File: src/rtl/rreg_hold_mux.sv
// N-channel registered read-back mux: synchronised selects, priority capture, hold-until-release, one-shot ack.
// Optional feature macro: COLLISION_DETECT_EN (sticky multi-select flag).
module rreg_hold_mux #(
    parameter int              WIDTH       = 8,
    parameter int              CHANNELS    = 4,
    parameter int              SYNC_STAGES = 2,
    parameter logic [WIDTH-1:0] IDLE_FILL  = '0,
    localparam int             CW          = (CHANNELS > 1) ? $clog2(CHANNELS) : 1
) (
    input  logic                      clk,
    input  logic                      reset,
    input  logic [CHANNELS-1:0]       sel,
    input  logic [CHANNELS*WIDTH-1:0] d,
    output logic [WIDTH-1:0]          o,
    output logic                      valid,
    output logic [CW-1:0]             active_ch,
    output logic [CHANNELS-1:0]       ack,
    input  logic                      clr_collision,
    output logic                      collision,
    output logic [1:0]                o_dbg_state
);

    typedef enum logic [1:0] {
        ST_IDLE = 2'd0,
        ST_HOLD = 2'd1,
        ST_GAP  = 2'd2
    } state_t;

    state_t                               r_state;
    logic [SYNC_STAGES-1:0][CHANNELS-1:0] r_sync;
    logic [WIDTH-1:0]                     r_o;
    logic                                 r_valid;
    logic [CW-1:0]                        r_ch;
    logic [CHANNELS-1:0]                  r_ack;

    logic [CHANNELS-1:0]                  w_s;
    logic                                 w_any;
    logic [CW-1:0]                        w_idx;
    logic [WIDTH-1:0]                     w_data;
    logic [CHANNELS-1:0]                  w_onehot;

    assign w_s      = r_sync[SYNC_STAGES-1];
    assign w_any    = |w_s;
    // Isolate the lowest set select bit: that channel wins arbitration.
    assign w_onehot = w_s & (~w_s + CHANNELS'(1));

    always_comb begin
        w_idx  = '0;
        w_data = IDLE_FILL;
        for (int i = CHANNELS - 1; i >= 0; i--) begin
            if (w_s[i]) begin
                w_idx  = CW'(i);
                w_data = d[i*WIDTH +: WIDTH];
            end
        end
    end

    always_ff @(posedge clk) begin
        if (reset) begin
            r_sync  <= '0;
            r_state <= ST_IDLE;
            r_o     <= IDLE_FILL;
            r_valid <= 1'b0;
            r_ch    <= '0;
            r_ack   <= '0;
        end else begin
            r_sync[0] <= sel;
            for (int k = 1; k < SYNC_STAGES; k++) begin
                r_sync[k] <= r_sync[k-1];
            end
            r_ack <= '0;
            case (r_state)
                ST_IDLE: begin
                    r_o     <= IDLE_FILL;
                    r_valid <= 1'b0;
                    if (w_any) begin
                        r_o     <= w_data;
                        r_ch    <= w_idx;
                        r_valid <= 1'b1;
                        r_ack   <= w_onehot;
                        r_state <= ST_HOLD;
                    end
                end
                ST_HOLD: begin
                    // Only the captured channel's select can release the hold.
                    if (!w_s[r_ch]) begin
                        r_o     <= IDLE_FILL;
                        r_valid <= 1'b0;
                        r_state <= ST_GAP;
                    end
                end
                ST_GAP: begin
                    r_o     <= IDLE_FILL;
                    r_valid <= 1'b0;
                    r_state <= ST_IDLE;
                end
                default: begin
                    r_o     <= IDLE_FILL;
                    r_valid <= 1'b0;
                    r_state <= ST_IDLE;
                end
            endcase
        end
    end

    assign o           = r_o;
    assign valid       = r_valid;
    assign active_ch   = r_ch;
    assign ack         = r_ack;
    assign o_dbg_state = r_state;

`ifdef COLLISION_DETECT_EN
    logic r_coll;
    logic w_multi;

    // More than one bit set <=> clearing the lowest set bit leaves something.
    assign w_multi = (w_s & (w_s - CHANNELS'(1))) != '0;

    always_ff @(posedge clk) begin
        if (reset) begin
            r_coll <= 1'b0;
        end else if (w_multi) begin
            r_coll <= 1'b1;
        end else if (clr_collision) begin
            r_coll <= 1'b0;
        end
    end

    assign collision = r_coll;
`else
    logic w_unused_clr;
    assign w_unused_clr = clr_collision;
    assign collision    = 1'b0;
`endif

endmodule

File: config.mk
export PLATFORM = ihp-sg13g2
export DESIGN_NAME = rreg_hold_mux
export DESIGN_NICKNAME = d
export VERILOG_FILES = /design/src/rtl/rreg_hold_mux.sv
export SDC_FILE = /design/constraint.sdc
export NUM_CORES = 1
export LEC_CHECK = 0
export BUFFER_PORTS_ARGS = -buffer_cell sg13g2_buf_2
export CORE_UTILIZATION = 52
export DETAILED_ROUTE_END_ITERATION = 16
export PLACE_DENSITY = 0.86
export SLEW_MARGIN = 10
export SYNTH_ARGS = -nofsm -noshare
export SYNTH_HDL_FRONTEND = slang
export SYNTH_SLANG_ARGS = --single-unit
export TNS_END_PERCENT = 10
File: constraint.sdc
create_clock -name clk -period 1.6 [get_ports clk]
set_input_delay 0.16 -clock clk [delete_from_list [all_inputs] [get_ports clk]]
set_output_delay 0.16 -clock clk [all_outputs]
set_load 0.01 [all_outputs]
== Word-level counts from Yosys, hierarchy flattened ==
Index checks and enable logic that the tools add are counted.

* Register bits: 25
* Bits in latches: 0
* Bits in writable memories: 0
* Bits in read-only memories: 0
* Input port bits: 39
* Output and inout bits: 18
* Memories kept: 0

* $add $sub $neg: 1
* $mul: 0
* Div/mod/pow operators: 0
* Order comparisons: 1
* Eq/ne operators: 3
* Shift-type cells: 0
* Mux-type cells: 19
* Bitwise operators: 4
* Reduce and logical (&&, ||, !) cells: 5

{| class="wikitable"
|+ Operators by type and width
! operator !! count
|-
| 8-bit 2-to-1 mux || 6
|-
| 8-bit one-hot mux with 2 select lines || 1
|-
| 2-bit 2-to-1 mux || 6
|-
| 4-bit by 1-bit adder with 4-bit output, second input constant || 1
|-
| 4-bit bitwise AND || 1
|-
| 2-bit inequality test, second input constant || 2
|-
| 4-bit inverter || 1
|-
| 2-bit one-hot mux with 2 select lines || 1
|-
| 2-bit AND reduction || 2
|-
| 4-bit OR reduction || 1
|-
| 2-bit by 3-bit < comparator with 1-bit output, second input constant || 1
|-
| 1-bit 2-to-1 mux || 3
|-
| 3-bit OR reduction || 1
|-
| 1-bit binary-select mux with 2-bit select || 1
|-
| 2-bit by 1-bit equality test with 1-bit output, second input constant || 1
|-
| 2-bit logical NOT || 1
|-
| 1-bit inverter || 2
|-
| 1-bit one-hot mux with 2 select lines || 1
|}

== Depth between registers and ports, before layout ==
Gate-level depths: netlist of the first run.

* Depth after elaboration: 6
* Mapped depth: 6

== Least setup slack after synthesis of the first run ==
No wires, ideal clock.

* Path kind: register to register
* Start point: register r_ch[0], in the netlist active_ch[0]
* End point: register r_state[0], in the netlist o_dbg_state[0]
* Data arrival time: 0.778 ns
* Data required time: 1.478 ns
* Slack: 0.700 ns
* Cell stages (with the launch flop): 5
* Buffers on the path: 1
* Clock period less this slack: 0.900 ns
* Cell sequence: dfrbpq_1 -> mux4_1 -> and4_1 -> buf_8 -> or2_2

* Cells in the longest elaborated chain, start to end: 4

{| class="wikitable"
|+ RTL lines
! element !! RTL line !! RTL
|-
| start, declared || 33 || <nowiki>logic [CW-1:0] r_ch;</nowiki>
|-
| start signal, assigned || 78 || <nowiki>r_ch <= w_idx;</nowiki>
|-
| 1-bit binary-select mux with 2-bit select || 86 || <nowiki>if (!w_s[r_ch]) begin</nowiki>
|-
| 1-bit 2-to-1 mux (implied by the code) || 86 ||
|-
| 2-bit inequality test (no line) || -- ||
|-
| 2-bit AND reduction (no line) || -- ||
|-
| end signal, assigned || 89 || <nowiki>r_state <= ST_GAP;</nowiki>
|-
| end signal, assigned || 95 || <nowiki>r_state <= ST_IDLE;</nowiki>
|-
| end signal, assigned || 100 || <nowiki>r_state <= ST_IDLE;</nowiki>
|-
| end, declared || 29 || <nowiki>state_t r_state;</nowiki>
|}

No other way between the ends. The select of a mux whose other input is x is not followed.
A chain may end at the register's enable or synchronous reset.

== Final worst setup path of the first run ==
* Start point: register r_sync, in the netlist w_s[1]
* End point: register r_o[3], in the netlist o[3]

* Cells in the longest elaborated chain, start to end: 4

{| class="wikitable"
|+ RTL lines
! element !! RTL line !! RTL
|-
| start, declared || 30 || <nowiki>logic [SYNC_STAGES-1:0][CHANNELS-1:0] r_sync;</nowiki>
|-
| start signal, assigned by index || 69 || <nowiki>r_sync[k] <= r_sync[k-1];</nowiki>
|-
| 8-bit 2-to-1 mux (2 in series) || 51 || <nowiki>if (w_s[i]) begin</nowiki>
|-
| 8-bit 2-to-1 mux || 76 || <nowiki>if (w_any) begin</nowiki>
|-
| 8-bit one-hot mux with 2 select lines || 72 || <nowiki>case (r_state)</nowiki>
|-
| end signal, assigned || 77 || <nowiki>r_o <= w_data;</nowiki>
|-
| end, declared || 31 || <nowiki>logic [WIDTH-1:0] r_o;</nowiki>
|}

Several ways; a longest one is shown, not always the timed one. The select of a mux whose other input is x is not followed.

==> metrics.csv, run 1 <==
stage,metric,value,unit
final_layout,final_cell_mix,"buf_2, dfrbpq_1, tiehi, nand2_1, nor2b_1",
power_and_ir_drop,share_seq_of_total_power,0.733,
final_layout,fin_util,0.738,
logic_synthesis,yosysWarnings,1,
power_and_ir_drop,switching_share,0.166,
timing,slew_viol_final,0,
drt,vias_per_cell,5.17,
final_layout,drive_gt1_frac,0.297,
floorplanning,die_w,100,um
cts,root_buffer,buf_2,
power_and_ir_drop,leakagePower,77.2,nW
global_route,grt_pass1_wl,6.96,mm
worst_setup_path,cp.required,1700,ps
timing,finalCriticalPeriod,1140,ps
cts,cts_sinks,25,
final_layout,final_common_cell,buf_2,
timing,setup_viol,0,
drt,dr_wl_metal3,1.91,mm
timing,clock_skew,6.81,ps
logic_synthesis,syn_area,2200,um2
place,hpwl,3.78,mm
floorplanning,n_tap_cell,0,
logic_synthesis,synth_cell_types,27,
drt,dr_wl_metal4,148,um
drt,drcViolationCount,0,
cts,clk_pin_slew,70,ps
worst_setup_path,cp_max_fo,8,
timing,period_share,0.711,
drt,drtPass1Iterations,4,
power_and_ir_drop,switchingPower,0.201,mW
global_route,grt_util_all_layers,0.0643,
logic_synthesis,yosys-top-cells-area,"dfrbpq_1, nor2b_1, nand2_1",
floorplanning,die_height,100,um
logic_synthesis,synth_seq_area_share,0.556,
timing,relSlewSlack,0.922,
timing,worst_pin_slew,196,ps
place,port_buffers,54,
job,maxCapViolations,0,
final_layout,insertedDiodeCount,0,
worst_setup_path,crit_chain,buf_1 -> buf_1 -> nor2b_1 -> a22oi_1 -> a21o_1 -> nand3_1,
timing,fmax,878,MHz
floorplanning,core_area,3920,um2
timing,hold_ws,102,ps
worst_setup_path,crit_buf_inv,2,
logic_synthesis,ys_seq_elements,25,
status,status,finished clean,
worst_setup_path,slowest_stage,nor2b_1,
power_and_ir_drop,p_per_area,419,nW/um2
timing,hold_violations,0,
global_route,grt_pass1_vias,1123,
worst_setup_path,path_delay_family,buffers and inverters,
cts,cts-buffers-inserted,5,
logic_synthesis,yosys.area.top_type_share,0.556,
place,gp_congestion,0.528,
drt,drtAntennaViolNets,0,
logic_synthesis,syn_area_per_cell,17.9,um2
global_route,antenna_found_initial,0,
global_route,grt_max_degree,9,
final_layout,fin_nets,247,
cts,cts_resized,0,
power_and_ir_drop,finalPower,1.21,mW
cts,clk_latency,200,ps
timing,drv_fanout,0,
floorplanning,start_util,0.563,
cts,cts_tree,built,
cts,clock_path_buffers,2,
worst_setup_path,worstSetupStartpointType,flip-flop,
floorplanning,num_io_pins,57,
drt,wl_per_cell,21.9,um
global_route,gr-total-overflow,0,
power_and_ir_drop,comb_power_share,0.105,
drt,drt_iter0_markers,99,
timing,final.setup.tns,0,ps
drt,wl_metal2,2.52,mm
drt,vias,1081,
logic_synthesis,synthCells,123,
worst_hold_path,hold_path.class,in -> reg,
floorplanning,std_cell_rows,16,
worst_setup_path,crit_type,reg -> reg,
worst_setup_path,cpMostUsedCell,buf_1,
final_layout,nFillCells,198,
logic_synthesis,yosys.area.top_type,dfrbpq_1,
power_and_ir_drop,pwr-share-clk,0.162,
cts,postCtsSetupBuffers,0,
floorplanning,die_area,10000,um2
power_and_ir_drop,worst_ir_drop_vdd,5780,uV
drt,wl,4.58,mm
worst_setup_path,cpPeakStageDelay,210,ps
final_layout,syn2layout_area_growth,31.1,%
power_and_ir_drop,p_int,1.01,mW
timing,rsz0062_at_grt,false,
worst_setup_path,endpoint_kind,flip-flop,
cts,cts_max_level,2,
cts,ctsHoldBuffers,0,
worst_setup_path,arrival,1230,ps
state kept, by name, summed over array words and instances, names as in the netlist:
name / cells
valid: 1
o_dbg_state: 2
r_sync: 4
w_s: 4
ack: 4
active_ch: 2
o: 8
synth_stat cells (all sizes together):
cell / number
nor3: 4
tiehi: 1
or2: 2
o21ai: 5
nand2: 16
a22oi: 3
nand3b: 5
a221oi: 5
nor4: 2
or3: 1
buf: 8
a21o: 4
nand3: 6
nor2: 4
a21oi: 8
and4: 1
dfrbpq: 25
nor2b: 13
tielo: 1
inv: 5
and2: 3
mux4: 1
kinds of logic after synthesis:
logic type,after synthesis,synth area share
buffers and inverters,13,0.0568
other,2,0.00658
DFF,25,0.556
and+or+nand+nor,57,0.240
AOI/OAI and AO/OA,25,0.124
muxes,1,0.0173
stage by stage:
stage / worst slack (ps) / cells / area (um2)
after global placement: 512 / 201 / 2830
after floorplan: 700 / 147 / 2380
after detailed placement: 493 / 201 / 2830
after global routing: 361 / 209 / 2890
after CTS: 466 / 209 / 2890
final: 462 / 209 / 2890
power by group through the flow:
stage	Sequential (mW)	Clock [mW]	Combinational, mW
3_3_place_gp	0.904	0	0.123
5_1_grt	0.888	0.228	0.141
3_5_place_dp	0.906	0	0.127
6_report	0.889	0.196	0.128
4_1_cts	0.888	0.204	0.127
2_1_floorplan	0.907	0	0.0658
path summary, 6_finish.rpt:
path                        start                    to  slack, ps  cells after the start
min reg2reg  r_sync[1]$_SDFF_PP0_     w_s[1]$_SDFF_PP0_        270                      1
min                        sel[2]  r_sync[2]$_SDFF_PP0_        100                      2
max             w_s[1]$_SDFF_PP0_     o[3]$_SDFFE_PP0P_        460                      6
max reg2reg     w_s[1]$_SDFF_PP0_     o[3]$_SDFFE_PP0P_        460                      6
layer usage:
layer   share of wire  track usage
Metal4          0.032            0
Metal3           0.42       0.0983
Metal5              0            0
Metal2           0.55        0.167
final cells by class:
class | instances | area, um2 | area share
Timing Repair Buffer | 62 | 548 | 0.190
Clock inverter | 3 | 16.3 | 0.00565
Inverter | 5 | 27.2 | 0.00942
Clock buffer | 5 | 45.4 | 0.0157
Multi-Input combinational cell | 83 | 840 | 0.291
Tie cell | 26 | 189 | 0.0653
Sequential cell | 25 | 1220 | 0.424
Power figures use the tool's default switching activity.
==> run 2: changes to the inputs <==
--- a/config.mk
+++ b/config.mk
@@ -5,10 +5,11 @@
 export SDC_FILE = /design/constraint.sdc
 export NUM_CORES = 1
 export LEC_CHECK = 0
+export ABC_AREA = 1
 export BUFFER_PORTS_ARGS = -buffer_cell sg13g2_buf_2
-export CORE_UTILIZATION = 52
+export CORE_UTILIZATION = 50
 export DETAILED_ROUTE_END_ITERATION = 16
-export PLACE_DENSITY = 0.86
+export PLACE_DENSITY = 0.81
 export SLEW_MARGIN = 10
 export SYNTH_ARGS = -nofsm -noshare
 export SYNTH_HDL_FRONTEND = slang
==> constraint.sdc (replaced) <==
create_clock -name clk -period 1.05 [get_ports clk]
set_input_delay 0.105 -clock clk [delete_from_list [all_inputs] [get_ports clk]]
set_output_delay 0.105 -clock clk [all_outputs]
set_load 0.01 [all_outputs]
==> metrics.csv, run 2 <==
stage,metric,value,unit,change
status,status,finished clean,,
place,place_worst_setup_slack,63.3,ps,-429 ps
logic_synthesis,synthCells,159,,+29%
drt,vias_per_cell,4.75,,-8.1%
worst_setup_path,endpoint_kind,flip-flop,,
cts,ctsHoldBuffers,0,,unchanged
floorplanning,num_io_pins,57,,unchanged
timing,finalCriticalPeriod,941,ps,-197 ps
worst_setup_path,worst_r2r_endpoint,o[6]$_SDFFE_PP0P_,,
worst_setup_path,r2r_cells,6,,unchanged
global_route,antenna_found_initial,0,,unchanged
drt,drt_iter0_markers,92,,-7.1%
final_layout,final_cell_mix,"buf_2, nand2_1, nand3_1, dfrbpq_1, tiehi",,
floorplanning,die_w,105,um,+4.5%
final_layout,insertedDiodeCount,0,,unchanged
cts,cts_sinks,25,,unchanged
floorplanning,core_area,4700,um2,+20%
global_route,gr-total-overflow,0,,unchanged
power_and_ir_drop,p_per_area,611,nW/um2,+46%
cts,clock_path_buffers,2,,unchanged
final_layout,final_common_cell,buf_2,,
power_and_ir_drop,finalPower,1.88,mW,+55%
worst_setup_path,ff2ff_setup_slack,110,ps,-350 ps
power_and_ir_drop,leakagePower,110,nW,+43%
worst_setup_path,r2r_start,w_s[2]$_SDFF_PP0_,,
logic_synthesis,yosysWarnings,1,,unchanged
place,gp_congestion,0.564,,+6.9%
cts,clk_pin_slew,70,ps,about the same
final_layout,largest_reg_flops,8,,unchanged
floorplanning,n_tap_cell,0,,unchanged
timing,period_share,0.897,,+0.185
worst_setup_path,cpPeakStageDelay,250,ps,+40 ps
worst_setup_path,arrival,1040,ps,-190 ps
worst_setup_path,crit_end,o[6]$_SDFFE_PP0P_,,
timing,fmax,1060,MHz,+21%
logic_synthesis,synthFlopType,dfrbpq_1,,
timing,relSlewSlack,0.920,,-0.00185
logic_synthesis,ys_seq_elements,25,,unchanged
timing,finalWorstSetupSlack,109,ps,-353 ps
timing,hold_violations,0,,unchanged
logic_synthesis,syn_area,2420,um2,+10%
final_layout,fin_nets,288,,+17%
worst_setup_path,cp.required,1150,ps,-550 ps
floorplanning,start_util,0.515,,-0.0471
timing,rsz0062_at_grt,false,,
global_route,grt_util_all_layers,0.0675,,+0.00322
cts,clk_latency,210,ps,about the same
drt,drtAntennaViolNets,0,,unchanged
timing,drv_fanout,0,,unchanged
logic_synthesis,yosysMostFrequentCell,nand2_1,,
floorplanning,die_height,105,um,+4.5%
global_route,grt_max_degree,9,,unchanged
logic_synthesis,yosys.area.top_type_share,0.505,,-0.0503
worst_setup_path,crit_chain,nor2_2 -> buf_1 -> nand3_1 -> nand3_1 -> nand2_1 -> nand2_1,,
timing,setup_viol,0,,unchanged
final_layout,drive_gt1_frac,0.284,,-0.0127
worst_hold_path,hold_path.class,in -> reg,,
timing,clock_skew,7.31,ps,+0.493 ps
power_and_ir_drop,worst_ir_drop_vdd,10100,uV,+75%
place,hpwl,4.13,mm,+9.4%
drt,wl,4.96,mm,+8.4%
floorplanning,std_cell_rows,18,,+2
timing,slew_viol_final,0,,unchanged
logic_synthesis,synth_cell_types,22,,-19%
job,maxCapViolations,0,,unchanged
worst_setup_path,crit_cells,6,,unchanged
drt,drcViolationCount,0,,unchanged
worst_setup_path,worstSetupStartpointType,flip-flop,,
worst_setup_path,slowest_stage,dfrbpq_1,,
timing,final.setup.tns,0,ps,unchanged
drt,wl_per_cell,19.8,um,-9.4%
global_route,grt_pass1_vias,1240,,+10%
logic_synthesis,synth_commonest_cells,"nand2_1, nand3_1, dfrbpq_1",,
place,port_buffers,54,,unchanged
worst_setup_path,crit_start,w_s[2]$_SDFF_PP0_,,
final_layout,syn2layout_area_growth,27.3,%,
logic_synthesis,synth_seq_area_share,0.505,,-0.0503
global_route,grt_pass1_wl,7.70,mm,+11%
cts,cts_tree,built,,
cts,cts-buffers-inserted,5,,unchanged
logic_synthesis,yosys.area.top_type,dfrbpq_1,,
logic_synthesis,syn_area_per_cell,15.2,um2,-15%
worst_setup_path,path_delay_family,simple AND/OR/NAND/NOR gates,,
floorplanning,die_area,10900,um2,+9.2%
worst_setup_path,cp_max_fo,7,,-1
drt,drtPass1Iterations,4,,unchanged
worst_setup_path,crit_type,reg -> reg,,
cts,cts_max_level,2,,unchanged
timing,worst_pin_slew,200,ps,+4.63 ps
worst_setup_path,crit_buf_inv,1,,-1
cts,root_buffer,buf_2,,
logic_synthesis,yosys-top-cells-area,"dfrbpq_1, nand3_1, nand2_1",,
drt,vias,1188,,+9.9%
[run 2: cell types whose count changed after synthesis, moves of 3 or more]
cell and change:
nand3_1 +28, a22oi_1 -3, nand3b_1 -5, nand2_1 +19
buf_1 -4, nor2_2 +5, a221oi_1 -5, nor3_1 -3
inv_1 +10, a21o_1 -4, and2_1 -3
[run 2: repair_timing]
action                                  4_1_cts  5_1_grt
endpoints found under the setup margin        0        5
setup buffers                                 0        3
endpoints found under the hold margin         0        0
resized for setup                             0        0
[run 2: worst min-delay path by stage]
stage / cells past startpoint / slack, ps / start / end
6_report: 2 / 40 / sel[0] / r_sync[0]$_SDFF_PP0_
5_1_grt: 2 / 5 / sel[3] / r_sync[3]$_SDFF_PP0_
4_1_cts: 2 / 30 / sel[1] / r_sync[1]$_SDFF_PP0_
3_5_place_dp: 1 / 250 / r_sync[2]$_SDFF_PP0_ / w_s[2]$_SDFF_PP0_
3_3_place_gp: 1 / 250 / r_sync[2]$_SDFF_PP0_ / w_s[2]$_SDFF_PP0_
2_1_floorplan: 1 / 190 / sel[0] / r_sync[0]$_SDFF_PP0_
[run 2: cells by family after synthesis]
kind of cell,after synthesis,share of synthesized area
AOI/OAI and AO/OA,13,0.0509
DFF,25,0.505
and+or+nand+nor,95,0.333
buffers and inverters,24,0.105
other,2,0.00599
[run 2: layout make-up]
cell class | instances | area (um2)
timing repair buffer | 67 | 588
multi-input combinational | 108 | 931
tie | 26 | 189
clock inverter | 3 | 16.3
sequential | 25 | 1220
fill | 276 | 1620
inverter | 16 | 92.5
clock buffer | 5 | 45.4
[run 2: stage by stage]
stage               cell area [um2]  hold WS, ps   util  std cells
floorplan                      2600          194      -        183
global placement               3000          249  0.639        239
detailed placement             3000          248  0.639        239
CTS                            3060         31.6  0.652        247
global route                   3090         5.14  0.656        250
finish                         3090         40.3  0.656        250
[run 2: routing by layer]
metal	global-route usage	wire (um)
Metal2	0.171	2530
Metal3	0.107	2320
Metal4	0	93
Metal5	0	12
[run 2: worst register-to-register path: cells and delay by family (launching register included)]
| kind | cells | stage delay [ps] |
|---|---|---|
| flip-flops | 1 | 250 |
| AND/OR/NAND/NOR | 5 | 440 |
| buffers and inverters | 1 | 150 |
[run 2: power breakdown]
group	internal [mW]	switching [mW]	total, mW
logic	0.103	0.122	0.225
clock network	0.104	0.199	0.303
registers	1.34	0.0210	1.36
total	1.54	0.342	1.88
==> run 3: changes to the inputs <==
--- a/config.mk
+++ b/config.mk
@@ -5,11 +5,12 @@
 export SDC_FILE = /design/constraint.sdc
 export NUM_CORES = 1
 export LEC_CHECK = 0
-export ABC_AREA = 1
+export ABC_AREA = 0
+export ABC_CLOCK_PERIOD_IN_PS = 1050
 export BUFFER_PORTS_ARGS = -buffer_cell sg13g2_buf_2
-export CORE_UTILIZATION = 50
+export CORE_UTILIZATION = 48
 export DETAILED_ROUTE_END_ITERATION = 16
-export PLACE_DENSITY = 0.81
+export PLACE_DENSITY = 0.8
 export SLEW_MARGIN = 10
 export SYNTH_ARGS = -nofsm -noshare
 export SYNTH_HDL_FRONTEND = slang
==> metrics.csv, run 3 (same netlist as run 1, synthesis figures left out) <==
stage,metric,value,unit,change
cts,ctsHoldBuffers,0,,unchanged
timing,drv_fanout,0,,unchanged
cts,cts_sinks,25,,unchanged
timing,fmax,1040,MHz,-1.7%
floorplanning,die_height,103,um,-1.8%
worst_setup_path,worstSetupStartpointType,flip-flop,,
drt,drt_iter0_markers,51,,-45%
cts,clk_latency,200,ps,about the same
drt,dr_wl_metal4,210,um,+130%
timing,rsz0062_at_grt,false,,
final_layout,final_cell_mix,"buf_2, tiehi, dfrbpq_1, nand2_1, nor2b_1",,
worst_setup_path,cp_max_fo,5,,-2
worst_setup_path,cp.required,1120,ps,-30 ps
drt,drtPass1Iterations,4,,unchanged
drt,wl,4.61,mm,-7.1%
timing,final.setup.tns,0,ps,unchanged
drt,drtAntennaViolNets,0,,unchanged
floorplanning,start_util,0.511,,-0.00493
timing,hold_violations,0,,unchanged
timing,relSlewSlack,0.920,,about the same
worst_setup_path,arrival,1030,ps,about the same
timing,slew_viol_final,0,,unchanged
power_and_ir_drop,worst_ir_drop_vdd,6220,uV,-39%
cts,clk_pin_slew,70,ps,about the same
timing,finalCriticalPeriod,958,ps,+16.4 ps
place,hpwl,3.91,mm,-5.3%
cts,cts_max_level,2,,unchanged
worst_setup_path,endpoint_kind,flip-flop,,
final_layout,regArea,1230,um2,+0.15%
floorplanning,die_w,103,um,-1.8%
final_layout,largest_reg_flops,8,,unchanged
drt,wl_metal2,2.59,mm,+2.4%
place,port_buffers,54,,unchanged
place,gp_congestion,0.568,,+0.71%
drt,vias,1096,,-7.7%
cts,cts-buffers-inserted,5,,unchanged
global_route,grt_pass1_vias,1109,,-11%
global_route,gr-total-overflow,0,,unchanged
timing,setup_viol,0,,unchanged
job,maxCapViolations,0,,unchanged
status,status,finished clean,,
drt,wl_per_cell,21.6,um,+9.0%
drt,dr_wl_metal3,1.80,mm,-22%
final_layout,nFillCells,222,,-20%
cts,root_buffer,buf_2,,
final_layout,drive_gt1_frac,0.319,,+0.0352
final_layout,syn2layout_area_growth,32.9,%,
power_and_ir_drop,p_per_area,631,nW/um2,+3.3%
final_layout,final_common_cell,buf_2,,
floorplanning,std_cell_rows,17,,-1
cts,clock_path_buffers,2,,unchanged
timing,hold_ws,44.4,ps,+4.14 ps
drt,vias_per_cell,5.15,,+8.3%
timing,worst_pin_slew,201,ps,+1.19 ps
cts,cts_tree,built,,
final_layout,fin_util,0.679,,+0.0223
global_route,grt_util_all_layers,0.0634,,-0.00408
final_layout,fin_nets,251,,-13%
floorplanning,die_area,10600,um2,-3.5%
final_layout,multi_input_area,840,um2,-9.7%
floorplanning,core_area,4320,um2,-8.2%
worst_setup_path,crit_type,reg -> reg,,
worst_hold_path,hold_path.class,in -> reg,,
timing,period_share,0.912,,+0.0156
floorplanning,n_tap_cell,0,,unchanged
drt,drcViolationCount,0,,unchanged
floorplanning,num_io_pins,57,,unchanged
final_layout,insertedDiodeCount,0,,unchanged
power_and_ir_drop,leakagePower,101,nW,-8.5%
timing,clock_skew,5.81,ps,-1.50 ps
global_route,grt_pass1_wl,7.17,mm,-6.9%
global_route,antenna_found_initial,0,,unchanged
global_route,grt_max_degree,9,,unchanged
[run 3: cell count changes in the layout (fill, tap and decap cells not counted), moves of 5 or more]
cell / previous run / this run
a221oi_1: 0 / 5
inv_1: 18 / 8
nand2_1: 35 / 16
nand3_1: 34 / 6
nand3b_1: 0 / 5
nor2_2: 6 / 1
[run 3: layer usage]
layer | share of wire | global-route usage
Metal5 | 0 | 0
Metal4 | 0.046 | 0.00603
Metal3 | 0.39 | 0.0836
Metal2 | 0.56 | 0.178
[run 3: worst max-delay path: stages (launching register included)]
cell and delay, ps:
dfrbpq_2 220, mux4_1 210, and4_1 180, buf_2 110, nand2_1 60, o21ai_1 40
[run 3: path summary, 6_finish.rpt]
check                       startpoint              endpoint  slack, ps  cells past startpoint
max          active_ch[0]$_SDFFE_PP0P_     o[0]$_SDFFE_PP0P_         90                      5
min                             sel[2]  r_sync[2]$_SDFF_PP0_         40                      2
max reg2reg  active_ch[0]$_SDFFE_PP0P_     o[0]$_SDFFE_PP0P_         90                      5
min reg2reg       r_sync[3]$_SDFF_PP0_     w_s[3]$_SDFF_PP0_        270                      1
[run 3: report_power, final]
part	switching, mW	total [mW]	internal (mW)
sequential	0.0193	1.35	1.33
combinational	0.0942	0.200	0.106
clock	0.190	0.294	0.104
[run 3: cell type report]
| type | count | area share |
|---|---|---|
| multi-input combinational | 83 | 0.287 |
| clock buffer | 5 | 0.0155 |
| inverter | 5 | 0.00929 |
| tie | 26 | 0.0644 |
| timing repair buffer | 66 | 0.200 |
| clock inverter | 3 | 0.00557 |
| sequential | 25 | 0.419 |
[run 3: what timing repair did]
item / 4_1_cts / 5_1_grt
resized for setup: 0 / 5
setup buffers: 0 / 0
endpoints found under the setup margin: 0 / 10
[run 3: per-stage QoR]
step / setup WS [ps] / area, um2 / instances / power, mW
floorplan: 150 / 2380 / 147 / 1.48
global placement: 87.3 / 2860 / 205 / 1.57
detailed placement: 64.1 / 2860 / 205 / 1.58
CTS: 31.1 / 2920 / 213 / 1.86
global route: 3.41 / 2930 / 213 / 1.92
finish: 92.2 / 2930 / 213 / 1.85
